**config.mk**
```make
export PLATFORM = asap7
export DESIGN_NAME = btn_pulser
export DESIGN_NICKNAME = d
export VERILOG_FILES = /design/src/rtl/btn_pkg.sv /design/src/rtl/btn_channel.sv /design/src/rtl/btn_pulser.sv
export SDC_FILE = /design/constraint.sdc
export NUM_CORES = 1
export LEC_CHECK = 0
export BUFFER_PORTS_ARGS = -buffer_cell BUFx2_ASAP7_75t_R
export CELL_PAD_IN_SITES_DETAIL_PLACEMENT = 1
export CELL_PAD_IN_SITES_GLOBAL_PLACEMENT = 1
export CORE_MARGIN = 1
export CORE_UTILIZATION = 46
export CORNER = WC
export CTS_BUF_LIST = BUFx4_ASAP7_75t_R BUFx8_ASAP7_75t_R
export DETAILED_ROUTE_END_ITERATION = 16
export HOLD_SLACK_MARGIN = 2.0
export PLACE_DENSITY = 0.87
export SETUP_SLACK_MARGIN = 5.0
export SYNTH_ARGS = -nofsm -noshare
export SYNTH_HDL_FRONTEND = slang
export SYNTH_HIERARCHICAL = 1
export SYNTH_MINIMUM_KEEP_SIZE = 0
export SYNTH_SLANG_ARGS = --single-unit
```
**constraint.sdc**
```tcl
# times in ps, capacitances in fF
create_clock -name clk -period 305 [get_ports clk]
set_input_delay 61 -clock clk [delete_from_list [all_inputs] [get_ports clk]]
set_output_delay 61 -clock clk [all_outputs]
set_load 1 [all_outputs]
```
**src/rtl/btn_pkg.sv**
```systemverilog
`default_nettype none
// ============================================================================
//  Module      : btn_pkg
//  Description : Shared types and constants for the button pulser: per-channel
//                debounce FSM state encoding, pulse-source mode codes and the
//                counter width helper.
//  Revision    : 1.0 - initial release
// ============================================================================
package btn_pkg;

    // Per-channel debounce FSM states.
    typedef enum logic [1:0] {
        IDLE   = 2'd0,
        DEB_HI = 2'd1,
        HELD   = 2'd2,
        DEB_LO = 2'd3
    } btn_state_e;

    // Pulse source selection.
    localparam int MODE_PRESS   = 0;
    localparam int MODE_RELEASE = 1;
    localparam int MODE_BOTH    = 2;

    // Width that holds the larger terminal count so neither counter can wrap.
    function automatic int cnt_width(input int deb, input int rep);
        int m;
        m = (deb > rep) ? deb : rep;
        return $clog2(m + 1);
    endfunction

endpackage
`default_nettype wire

```
**src/rtl/btn_channel.sv**
```systemverilog
`default_nettype none
// ============================================================================
//  Module      : btn_channel
//  Description : One button channel: 2-flop synchroniser, 4-state debounce
//                FSM, optional auto-repeat and registered pulse/level outputs.
//  Revision    : 1.0 - initial release
// ============================================================================
module btn_channel
    import btn_pkg::*;
#(
    parameter int DEB_CYCLES    = 4,
    parameter int MODE          = 0,
    parameter int REPEAT_EN     = 0,
    parameter int REPEAT_CYCLES = 16
) (
    input  logic clk,
    input  logic rst,
    input  logic i_bi,
    output logic o_bo,
    output logic o_level
);

    localparam int             CW         = cnt_width(DEB_CYCLES, REPEAT_CYCLES);
    localparam logic [CW-1:0]  C_ONE      = CW'(1);
    localparam logic [CW-1:0]  C_DEB_LAST = CW'(DEB_CYCLES - 1);
    localparam logic [CW-1:0]  C_REP_LAST = CW'(REPEAT_CYCLES - 1);
    localparam bit             C_PRESS_EN = (MODE == MODE_PRESS) || (MODE == MODE_BOTH);
    localparam bit             C_REL_EN   = (MODE == MODE_RELEASE) || (MODE == MODE_BOTH);
    // Auto-repeat only makes sense when press pulses are being generated.
    localparam bit             C_REP_EN   = (REPEAT_EN != 0) && C_PRESS_EN;

    logic          r_sync1;
    logic          r_sync2;
    btn_state_e    r_state;
    btn_state_e    w_state_nxt;
    logic [CW-1:0] r_cnt;
    logic [CW-1:0] w_cnt_nxt;
    logic [CW-1:0] r_rcnt;
    logic [CW-1:0] w_rcnt_nxt;
    logic          r_bo;
    logic          w_bo_nxt;
    logic          r_level;
    logic          w_level_nxt;

    // Two-flop synchroniser for the raw asynchronous button level.
    always_ff @(posedge clk or negedge rst) begin
        if (!rst) begin
            r_sync1 <= 1'b0;
            r_sync2 <= 1'b0;
        end else begin
            r_sync1 <= i_bi;
            r_sync2 <= r_sync1;
        end
    end

    // State, counters and registered outputs.
    always_ff @(posedge clk or negedge rst) begin
        if (!rst) begin
            r_state <= IDLE;
            r_cnt   <= '0;
            r_rcnt  <= '0;
            r_bo    <= 1'b0;
            r_level <= 1'b0;
        end else begin
            r_state <= w_state_nxt;
            r_cnt   <= w_cnt_nxt;
            r_rcnt  <= w_rcnt_nxt;
            r_bo    <= w_bo_nxt;
            r_level <= w_level_nxt;
        end
    end

    // Debounce transitions; the repeat counter defaults to zero so it clears
    // whenever the channel is not sitting in HELD.
    always_comb begin
        w_state_nxt = r_state;
        w_cnt_nxt   = r_cnt;
        w_rcnt_nxt  = '0;
        w_bo_nxt    = 1'b0;
        case (r_state)
            IDLE: begin
                if (r_sync2) begin
                    w_state_nxt = DEB_HI;
                    w_cnt_nxt   = C_ONE;
                end
            end
            DEB_HI: begin
                if (!r_sync2) begin
                    w_state_nxt = IDLE;
                    w_cnt_nxt   = '0;
                end else if (r_cnt == C_DEB_LAST) begin
                    w_state_nxt = HELD;
                    w_cnt_nxt   = '0;
                    w_bo_nxt    = C_PRESS_EN;
                end else begin
                    w_cnt_nxt = r_cnt + C_ONE;
                end
            end
            HELD: begin
                if (!r_sync2) begin
                    w_state_nxt = DEB_LO;
                    w_cnt_nxt   = C_ONE;
                end else if (C_REP_EN) begin
                    if (r_rcnt == C_REP_LAST) begin
                        w_bo_nxt = 1'b1;
                    end else begin
                        w_rcnt_nxt = r_rcnt + C_ONE;
                    end
                end
            end
            DEB_LO: begin
                if (r_sync2) begin
                    // Aborted release: back to HELD silently, repeat period restarts.
                    w_state_nxt = HELD;
                    w_cnt_nxt   = '0;
                end else if (r_cnt == C_DEB_LAST) begin
                    w_state_nxt = IDLE;
                    w_cnt_nxt   = '0;
                    w_bo_nxt    = C_REL_EN;
                end else begin
                    w_cnt_nxt = r_cnt + C_ONE;
                end
            end
            default: begin
                w_state_nxt = IDLE;
                w_cnt_nxt   = '0;
            end
        endcase
        w_level_nxt = (w_state_nxt == HELD) || (w_state_nxt == DEB_LO);
    end

    assign o_bo    = r_bo;
    assign o_level = r_level;

endmodule
`default_nettype wire

```
**src/rtl/btn_pulser.sv**
```systemverilog
`default_nettype none
// ============================================================================
//  Module      : btn_pulser
//  Description : N_CH independent debounced button channels producing one-cycle
//                press/release/auto-repeat pulses plus debounced levels.
//  Revision    : 1.0 - initial release
// ============================================================================
module btn_pulser
    import btn_pkg::*;
#(
    parameter int N_CH          = 4,
    parameter int DEB_CYCLES    = 4,
    parameter int MODE          = 0,
    parameter int REPEAT_EN     = 0,
    parameter int REPEAT_CYCLES = 16
) (
    input  logic            clk,
    input  logic            rst,
    input  logic [N_CH-1:0] bi,
    output logic [N_CH-1:0] bo,
    output logic [N_CH-1:0] level,
    output logic            any_bo
);

    // Refuse to build with an undefined pulse source.
    if ((MODE < MODE_PRESS) || (MODE > MODE_BOTH)) begin : g_bad_mode
        $error("btn_pulser: MODE must be 0, 1 or 2");
    end

    // One fully independent channel per button.
    for (genvar i = 0; i < N_CH; i++) begin : g_ch
        btn_channel #(
            .DEB_CYCLES    (DEB_CYCLES),
            .MODE          (MODE),
            .REPEAT_EN     (REPEAT_EN),
            .REPEAT_CYCLES (REPEAT_CYCLES)
        ) u_channel (
            .clk     (clk),
            .rst     (rst),
            .i_bi    (bi[i]),
            .o_bo    (bo[i]),
            .o_level (level[i])
        );
    end

    // Combinational OR of the already-registered pulses.
    assign any_bo = |bo;

endmodule
`default_nettype wire

```
# After elaboration in Yosys (flattened, before gate mapping)

Index checks and enable logic that the tools add are counted.

Flip-flop bits (word level): 44
Logic and storage cells: 137
Memory bits (read-only): 0
Bits of input ports: 6
Bits in latches: 0
Output and inout port bits: 9
Bits in writable memories: 0
Memories kept: 0

Multiply operators: 0
Magnitude comparators: 0
Multiplexer cells: 64
Shifts and indexed selects: 0
Add/subtract/negate cells: 4
Equal/unequal tests: 32
Bitwise logic cells: 0
Div/mod/pow operators: 0
Reduce and logical (&&, ||, !) cells: 13

Operators with widths:

| cell                | number |
|---|---|
| $mux 5              | 20 |
| $pmux 5 s4          | 4 |
| $mux 2              | 24 |
| $eq 2x2->1 const B  | 16 |
| $pmux 2 s4          | 4 |
| $add 5x1->5 const B | 4 |
| $eq 5x2->1 const B  | 4 |
| $mux 1              | 12 |
| $eq 2x1->1 const B  | 4 |
| $logic_not 2->1     | 4 |
| $ne 2x1->1 const B  | 4 |
| $ne 2x2->1 const B  | 4 |
| $reduce_and 2->1    | 4 |
| $logic_or 1x1->1    | 4 |
| $reduce_or 4->1     | 1 |

# Longest topological paths before layout

Gate-level depths: netlist (run 1).

Depth in word-level cells: 6
Mapped depth: 4
Depth with buffers taken out: 3

# Hierarchy

The synthesis (run 1) kept the hierarchy.

By module, submodules not included:

| module      | instances | area each (um^2) | cells an instance |
|---|---|---|---|
| btn_channel | 4         | 7.859            | 54 |
| btn_pulser  | 1         | 0.102            | 1 |

# Worst setup path after synthesis (run 1)

Ideal clock, no wire load.

Path kind: reg-to-reg
Start: register g_ch[0].u_channel.r_state[0]
End: register g_ch[0].u_channel.r_bo
Stages on the path, launching flop included: 4
Setup time: 35.3 ps
Data required time: 269.7 ps
Arrival time: 270.5 ps
Buffers on the path: 0
Slack: -0.8 ps
Cells stage by stage: DFFASRHQNx1 > INVx2 > AND5x1 > AND3x2

Longest elaborated chain between the ends: 2

RTL lines:

| element                        | RTL line          | source |
|---|---|---|
| from (decl)                    | btn_channel.sv:34 | `btn_state_e r_state;` |
| from (signal assigned)         | btn_channel.sv:65 | `r_state <= w_state_nxt;` |
| $eq 2x1->1                     | btn_channel.sv:80 | `case (r_state)` |
| $mux 1                         | n/a               |  |
| via g_ch[0].u_channel.w_bo_nxt | btn_channel.sv:41 | `logic w_bo_nxt;` |
| to (signal assigned)           | btn_channel.sv:68 | `r_bo <= w_bo_nxt;` |
| to (decl)                      | btn_channel.sv:40 | `logic r_bo;` |

The timed path passes the listed nets, and every way through them passes these cells.
A chain may end at the register's enable or synchronous reset.

# Worst setup path after layout (run 1)

Start: register g_ch[1].u_channel.r_bo
End: output port any_bo

Longest elaborated chain between the ends: 1

RTL lines:

| element                | RTL line          | source |
|---|---|---|
| from (decl)            | btn_channel.sv:40 |  |
| from (signal assigned) | btn_channel.sv:68 |  |
| $reduce_or 4->1        | btn_pulser.sv:47  | `assign any_bo = \|bo;` |
| to (decl)              | btn_pulser.sv:22  | `output logic any_bo` |

Every way passes these cells.

==> results of run 1 <==
worst paths after layout:
check	slack (ps)	from	endpoint	depth (start not counted)
worst max-delay path	-34	g_ch[1].u_channel/o_bo	any_bo	3
worst min-delay path	9	rst	g_ch[0].u_channel/r_sync1	2
worst max register to register	-16	g_ch[3].u_channel/o_level	g_ch[3].u_channel/r_cnt[2]	4
worst min register to register	68	g_ch[2].u_channel/r_sync1	g_ch[2].u_channel/r_sync2	1
max in group asynchronous	193	rst	g_ch[3].u_channel/r_cnt[2]	3
min in group clk	30	bi[1]	g_ch[1].u_channel/r_sync1	3
state kept, by name (all words and copies together) (netlist names):
| signal | count |
|---|---|
| g_ch.u_channel/r_cnt | 20 |
| g_ch.u_channel/o_bo | 4 |
| g_ch.u_channel/o_level | 4 |
| g_ch.u_channel/r_state | 4 |
| g_ch.u_channel/r_sync1 | 4 |
| g_ch.u_channel/r_sync2 | 4 |
through the flow:
stage	hold slack [ps]	setup slack [ps]	utilization	instances
finish	8.800	-34.42	0.6386	391
global placement	67.41	7.071	0.5590	341
CTS	2.266	-35.92	0.6230	379
detailed placement	67.99	1.642	0.5590	341
floorplan	32.75	4.979	-	253
global route	7.649	-46.93	0.6386	391
Yosys cell counts, drive strengths merged:
cell type / count / area (um^2)
AND5: 12 / 1.400
OR2: 4 / 0.3499
AND2: 4 / 0.3499
XNOR2: 4 / 0.6415
OR5: 4 / 0.4666
NOR3: 4 / 0.6415
BUF: 8 / 1.166
OR4: 5 / 0.5103
NAND2: 4 / 0.3499
XOR2: 4 / 0.6415
OA21: 4 / 0.4082
OR3: 20 / 1.866
AO21: 4 / 0.3499
AND3: 20 / 1.808
TIEHI: 4 / 0.1750
INV: 40 / 1.808
AND4: 24 / 2.508
NOR2: 8 / 0.9331
DFFASRHQN: 40 / 15.16
routing by layer:
layer,vias up,part of all wire
M3,101,0.57
M7,-,0
M2,1376,0.36
M1,940,-
M6,0,0
M5,0,0.017
M4,12,0.060
cell families (layout without fill, tap and decap cells):
family / Yosys count / after routing
other cells: 4 / 40
buf+inv: 48 / 122
compound gates: 8 / 8
xor+xnor: 8 / 12
flops: 40 / 40
simple gates: 109 / 109
power by group:
group | total [mW] | leakage (nW) | switching, mW | internal (mW)
Clock | 0.0803 | 14.9 | 0.0394 | 0.0408
Combinational | 0.289 | 335 | 0.142 | 0.147
Sequential | 0.148 | 86.6 | 0.0201 | 0.128
critical path: cells and delay by family (launching register included):
family | cells | cell delay (ps)
buffers and inverters | 2 | 50
flip-flops | 1 | 89
AND/OR/NAND/NOR | 1 | 60
final cells by class:
type	instances	area (um^2)	area share
tie cells	40	1.750	0.04121
flip-flops and latches	40	15.16	0.3571
multi-input cells	129	14.62	0.3444
well taps	60	1.750	0.04121
repair buffers	74	6.415	0.1511
inverters	40	1.866	0.04396
clock buffers	8	0.8894	0.02095
layout by cell type (no fill, tap or decap), drive strengths merged:
cell type	Yosys	routed
NOR3	4	4
AND2	4	4
AO21	4	4
XOR2	4	8
OA21	4	4
AND4	24	24
OR4	5	5
AND5	12	12
NAND2	4	4
BUF	8	82
AND3	20	20
XNOR2	4	4
OR3	20	20
INV	40	40
OR5	4	4
NOR2	8	8
TIEHI	4	40
OR2	4	4
DFFASRHQN	40	40
repair_timing:
item / 4_1_cts / 5_1_grt
resized for setup: 25 / 6
pin swaps: 32 / 25
hold buffers: 5 / 4
endpoints found under the hold margin: 18 / 4
setup endpoints to repair: 18 / 30
setup buffers: 21 / 8
gates cloned: 4 / 0
==> results.txt, run 1 <==
CTS H-tree lvls -> 2
Total Nets Final -> 336
Post-DP Area -> 37.16 um^2
cells along the critical path -> INVx1, OR4x1, BUFx3
fin area -> 42.46 um^2
M3 routed WL -> 406 um
die area -> 105.7 um^2
root buffer cell -> BUFx4
WL M4 -> 43 um
flops & latches, synth -> 40
total power -> 0.5177 mW
unrepaired setup endpoints after global routing -> true
clock latency on the worst-skew pair -> 81 ps
slew margin rel. -> 0.6652
Global Route M2 Usage -> 0.1689
fillers -> 507
GRT M3 Usage -> 0.1877
grt total ovfl -> 0
M4 usage -> 0.01984
Num CTS Buffers -> 5
Area Overhead vs Synth -> 34.63%
Core Area -> 66.48 um^2
First-pass DRT Iterations -> 4
# port buffers -> 14
M2 wire length -> 256 um
XOR/XNOR share of the synthesized area -> 0.04068
WL per Instance -> 1.834 um
Initial Util -> 0.4743
layout cell share with drive strength beyond 1 -> 0.4048
Worst Clk Skew -> 5.625 ps
Final TNS setup -> -289.2 ps
maximum vdd drop -> 2949 uV
critical path data arrival time -> 278 ps
Synth Instances -> 217
failing checks -> setup timing
Final setup viols -> 22
largest net degree at the start of global routing -> 27
largest family of logic cells by synthesized area -> simple AND/OR/NAND/NOR gates
unique cell type count in the Yosys netlist -> 24
DP Wirelength -> 445.8 um
max-cap violation count -> 0
RePlAce Congestion -> 0.5865
clk sinks -> 40
crit path capture type -> output pin
Antenna diodes -> 0
fin crit period -> 339.4 ps
syn_area_per_cell -> 0.1453 um^2
DRC -> 0
Die Y -> 10.28 um
Slowest-stage cell, CP -> DFFASRHQNx1
Initial DRC Count -> 23
CP Max Fanout -> 2
Clock transition at path regs -> 35 ps
Tot GR Track Use -> 0.08257
I/O pin count -> 15
first-pass GRT wire length -> 1145 um
Required @ worst endpoint -> 244 ps
CP peak stage delay -> 89 ps
num rows -> 30
CP Launch Type -> flip-flop
complex-gate fraction of the synthesized area -> 0.02404
Detail Route Antenna Nets -> 0
vias per cell -> 6.212
actual slew at the worst max-slew pin -> 107.1 ps
final period utilization -> 1.113
post-synthesis simple-gate area fraction -> 0.3546
vias in the first global route -> 2378
Syn Std Cell Area -> 31.54 um^2
Ys Warns -> 36
Final Max Slew Viols -> 0
Max Freq -> 2.946 GHz
clk buf depth -> 2
Total Wirelength -> 717 um
outcome -> finished, violations left
post-synthesis sequential area ratio -> 0.4808
WS Path Type -> reg2out
vias -> 2429
number of failing hold endpoints at the final stage -> 0
PD cells -> 12190 nW/um^2
leakage power total -> 436.4 nW
Setup WS post-layout -> -34.42 ps
Adder-Cell Fraction of Synth Area -> 0
chip width -> 10.28 um
CTS tree -> done
worst min path class -> in2async
GRT busiest layer -> M3
Power figures use the tool's default switching activity.
==> run 2: changes to the inputs <==
REMOVE_ABC_BUFFERS = 1   (was unset)
==> results.txt, run 2 (synthesis gave the netlist of run 1 again) <==
vias in the first global route -> 2309
Required @ worst endpoint -> 244 ps
worst min path class -> in2async
Final Max Slew Viols -> 0
fillers -> 512
fin crit period -> 343.4 ps
final period utilization -> 1.126
Place WS -> 0.2707 ps
worst reg2reg setup slack -> -16 ps
clock share of power -> 0.132
First-pass DRT Iterations -> 4
Worst Clk Skew -> 4.275 ps
Tot GR Track Use -> 0.08115
combinational share of power -> 0.581
most flop-heavy register -> g_ch.u_channel/r_cnt
Initial Util -> 0.4743
clock latency on the worst-skew pair -> 80 ps
die area -> 105.7 um^2
register area -> 15.16 um^2
critical path launch point -> g_ch[1].u_channel/o_bo
Total Nets Final -> 343
internal cell power -> 0.3075 mW
commonest non-fill, non-tap cells in the layout -> 52 x BUFx2, 40 x DFFASRHQNx1, 40 x TIEHIx1, 32 x INVx1
most common cell after layout, fill and taps aside -> BUFx2
first-pass GRT wire length -> 1135 um
Detail Route Antenna Nets -> 0
top sig layer -> M5
crit path capture type -> output pin
layout cell share with drive strength beyond 1 -> 0.4125
Total Wirelength -> 755 um
I/O pin count -> 15
Final setup viols -> 19
CP Launch Type -> flip-flop
sw frac -> 0.3982
vias -> 2591
max reg flops -> 20
Num CTS Buffers -> 5
Clock transition at path regs -> 35 ps
Layout Cells excl Fill -> 397
Setup WS post-layout -> -38.37 ps
chip width -> 10.28 um
clk buf depth -> 2
Final TNS setup -> -250.2 ps
Multi-input gate area -> 14.45 um^2
number of failing hold endpoints at the final stage -> 0
PD cells -> 12040 nW/um^2
WL per Instance -> 1.902 um
maximum vdd drop -> 2700 uV
RePlAce Congestion -> 0.5713
DRC -> 0
worst r2r dst -> g_ch[0].u_channel/r_cnt[4]
Post-DP Area -> 36.76 um^2
outcome -> finished, violations left
CP Max Fanout -> 2
DP Wirelength -> 440.7 um
Core Area -> 66.48 um^2
critical path data arrival time -> 282 ps
WS Path Type -> reg2out
# port buffers -> 14
CTS H-tree lvls -> 2
Max Freq -> 2.912 GHz
largest net degree at the start of global routing -> 28
unrepaired setup endpoints after global routing -> true
grt total ovfl -> 0
M2 wire length -> 275 um
vias per cell -> 6.526
WL M4 -> 54 um
num rows -> 30
max-cap violation count -> 0
M3 routed WL -> 416 um
fin area -> 42.50 um^2
Die Y -> 10.28 um
Antenna diodes -> 0
actual slew at the worst max-slew pin -> 108.5 ps
Switch Pwr -> 0.2037 mW
Initial DRC Count -> 64
placed cells -> 346
CTS tree -> done
failing checks -> setup timing
Seq pwr share -> 0.287
length in cells of the worst reg-to-reg path -> 4
slew margin rel. -> 0.6609
leakage power total -> 442.0 nW
R2R Path Start -> g_ch[0].u_channel/o_level
clk sinks -> 40
Area Overhead vs Synth -> 34.76%
root buffer cell -> BUFx4
==> run 2: what timing repair did <==
action,in CTS,in global routing
resized for setup,26,9
gates cloned,4,0
setup endpoints to repair,15,30
setup buffers,18,13
hold buffers,5,4
hold endpoints to repair,17,4
pin swaps,33,23
==> run 2: power by group through the flow <==
stage          clock, mW  sequential, mW  combinational (mW)
2_1_floorplan          0           0.173               0.116
3_3_place_gp           0           0.160               0.189
3_5_place_dp           0           0.161               0.195
4_1_cts           0.0672           0.152               0.258
5_1_grt           0.0711           0.148               0.308
6_report          0.0677           0.147               0.297
==> run 2: critical path: stages, from the launching register on <==
cell         delay [ps]
DFFASRHQNx1          88
INVx1                23
OR4x1                61
BUFx3                30
==> run 2: through the flow <==
| stage | util | power, mW | hold WS (ps) |
|---|---|---|---|
| 3_5_place_dp | 0.5529 | 0.3552 | 67.94 |
| 6_report | 0.6393 | 0.5117 | 9.775 |
| 2_1_floorplan | - | 0.2890 | 32.75 |
| 3_3_place_gp | 0.5529 | 0.3489 | 67.67 |
| 4_1_cts | 0.6110 | 0.4766 | 2.301 |
| 5_1_grt | 0.6393 | 0.5272 | 8.387 |
==> run 2: how the worst max path moves through the flow <==
stage	endpoint	slack, ps	depth (start not counted)
floorplan	g_ch[0].u_channel/o_bo	-0.8	3
global route	any_bo	-47	3
CTS	any_bo	-31	3
finish	any_bo	-38	3
detailed placement	g_ch[1].u_channel/r_cnt[1]	0.3	4
global placement	g_ch[0].u_channel/o_bo	2	3
==> run 2: layout make-up <==
class,count,share of cell area
flip-flops and latches,40,0.3568
inverters,40,0.04391
clock buffers,6,0.01441
well taps,60,0.04117
repair buffers,81,0.1612
multi-input cells,129,0.3400
tie cells,40,0.04117
clock inverters,1,0.001372
==> run 2: routing by layer <==
layer | global-route usage | vias up
M1 | - | 954
M2 | 0.1777 | 1488
M3 | 0.1819 | 138
M4 | 0.01609 | 11
M5 | 0.01480 | 0
M6 | 0 | 0
M7 | 0 | -
==> run 3: changes to the inputs <==
--- a/config.mk
+++ b/config.mk
@@ -7,4 +7,5 @@
 export LEC_CHECK = 0
 export BUFFER_PORTS_ARGS = -buffer_cell BUFx2_ASAP7_75t_R
+export CAP_MARGIN = 20
 export CELL_PAD_IN_SITES_DETAIL_PLACEMENT = 1
 export CELL_PAD_IN_SITES_GLOBAL_PLACEMENT = 1
==> constraint.sdc (replaced) <==
# times in ps, capacitances in fF
create_clock -name clk -period 305 [get_ports clk]
set_input_delay 30.5 -clock clk [delete_from_list [all_inputs] [get_ports clk]]
set_output_delay 30.5 -clock clk [all_outputs]
set_load 1 [all_outputs]
==> results.txt, run 3 (synthesis gave the netlist of run 1 again) <==
outcome -> finished, violations left
failing checks -> setup timing
vias in the first global route -> 2304
Detail Route Antenna Nets -> 0
CP Launch Type -> flip-flop
Die Y -> 10.28 um
Final Max Slew Viols -> 0
root buffer cell -> BUFx4
Worst Clk Skew -> 4.814 ps
most common cell after layout, fill and taps aside -> BUFx2
max-cap violation count -> 0
clk buf depth -> 2
most flop-heavy register -> g_ch.u_channel/r_cnt
max reg flops -> 20
grt total ovfl -> 0
clock latency on the worst-skew pair -> 80 ps
maximum vdd drop -> 2882 uV
critical path data arrival time -> 276 ps
crit path capture type -> output pin
commonest non-fill, non-tap cells in the layout -> 52 x BUFx2, 40 x DFFASRHQNx1, 40 x TIEHIx1, 32 x INVx1, 22 x BUFx3
Final setup viols -> 2
vias -> 2483
layout cell share with drive strength beyond 1 -> 0.4079
Total Wirelength -> 673 um
M3 routed WL -> 372 um
Tot GR Track Use -> 0.07748
DRC -> 0
Layout Utilization -> 0.6279
WL M4 -> 45 um
Setup WS post-layout -> -1.502 ps
Core Area -> 66.48 um^2
die area -> 105.7 um^2
slew margin rel. -> 0.6926
Seq pwr share -> 0.299
Area Overhead vs Synth -> 32.36%
I/O pin count -> 15
actual slew at the worst max-slew pin -> 98.35 ps
internal cell power -> 0.2933 mW
vias per cell -> 6.350
WHS -> 20.19 ps
Required @ worst endpoint -> 275 ps
clk sinks -> 40
Clock transition at path regs -> 36 ps
CTS H-tree lvls -> 2
Switch Pwr -> 0.1915 mW
Max Freq -> 3.263 GHz
DP Wirelength -> 448.7 um
CTS tree -> done
largest net degree at the start of global routing -> 28
number of failing hold endpoints at the final stage -> 0
unrepaired setup endpoints after global routing -> true
Total Nets Final -> 336
leakage power total -> 418.0 nW
RePlAce Congestion -> 0.5722
M4 usage -> 0.02021
chip width -> 10.28 um
first-pass GRT wire length -> 1089 um
WL per Instance -> 1.721 um
clock share of power -> 0.167
WS Path Type -> reg2out
fin crit period -> 306.5 ps
Initial DRC Count -> 34
Num CTS Buffers -> 5
GRT busiest layer -> M3
CP Max Fanout -> 2
combinational share of power -> 0.534
worst min path class -> in2async
# port buffers -> 14
M2 wire length -> 246 um
Global Route M2 Usage -> 0.1657
PD cells -> 11620 nW/um^2
final period utilization -> 1.005
Antenna diodes -> 0
First-pass DRT Iterations -> 2
GRT M3 Usage -> 0.1718
sw frac -> 0.3946
Initial Util -> 0.4743
num rows -> 30
==> run 3: changes by cell type in the layout (fill, tap and decap cells not counted), sizes merged <==
cell,delta
XOR2,-1
BUF,-5
==> run 3: cell type report <==
class	count	area, um^2
fillers	510	24.74
clock inverters	1	0.07290
clock buffers	7	0.8602
well taps	60	1.750
multi-input cells	128	14.45
repair buffers	75	5.832
tie cells	40	1.750
flip-flops and latches	40	15.16
inverters	40	1.866
==> run 3: worst paths after layout <==
| check | cells after the start | slack [ps] | startpoint | end |
|---|---|---|---|---|
| min | 4 | 20 | rst | g_ch[0].u_channel/r_cnt[3] |
| min in group clk | 4 | 27 | bi[1] | g_ch[1].u_channel/r_sync1 |
| max reg2reg | 4 | 3 | g_ch[1].u_channel/o_level | g_ch[1].u_channel/r_cnt[1] |
| max in group asynchronous | 4 | 249 | rst | g_ch[1].u_channel/r_cnt[3] |
| max | 3 | -2 | g_ch[1].u_channel/o_bo | any_bo |
| min reg2reg | 1 | 67 | g_ch[2].u_channel/r_sync1 | g_ch[2].u_channel/r_sync2 |
==> run 3: power by group through the flow <==
| stage | Clock [mW] | Combinational, mW | Sequential, mW |
|---|---|---|---|
| 5_1_grt | 0.0851 | 0.271 | 0.147 |
| 3_5_place_dp | 0 | 0.193 | 0.161 |
| 4_1_cts | 0.0815 | 0.232 | 0.150 |
| 6_report | 0.0809 | 0.259 | 0.145 |
| 2_1_floorplan | 0 | 0.116 | 0.173 |
| 3_3_place_gp | 0 | 0.189 | 0.160 |
==> run 3: critical path, cell delays in order, from the launching register on <==
cell         delay [ps]
DFFASRHQNx1          92
INVx1                21
OR4x1                53
BUFx3                30
==> run 3: metal layers <==
layer	share of wire	vias up
M1	-	941
M2	0.37	1412
M3	0.55	122
M4	0.067	8
M5	0.012	0
M6	0	0
M7	0	-
==> run 3: what timing repair did <==
item,in CTS,in global routing
hold endpoints to repair,17,0
resized for setup,16,6
cloned,2,1
setup buffers,11,8
hold buffers,15,0
setup endpoints to repair,15,22
pin swaps,6,16
==> run 3: per-stage QoR <==
step / TNS, ps / total power, mW / cell area [um^2] / instances / setup WS (ps)
detailed placement: 0 / 0.3542 / 36.73 / 346 / 1.651
CTS: -5.113 / 0.4643 / 40.36 / 382 / -3.850
global placement: 0 / 0.3490 / 36.73 / 346 / 1.885
finish: -1.794 / 0.4852 / 41.74 / 391 / -1.502
floorplan: -3.266 / 0.2890 / 31.94 / 245 / -0.8165
global route: -56.35 / 0.5026 / 41.74 / 391 / -13.63
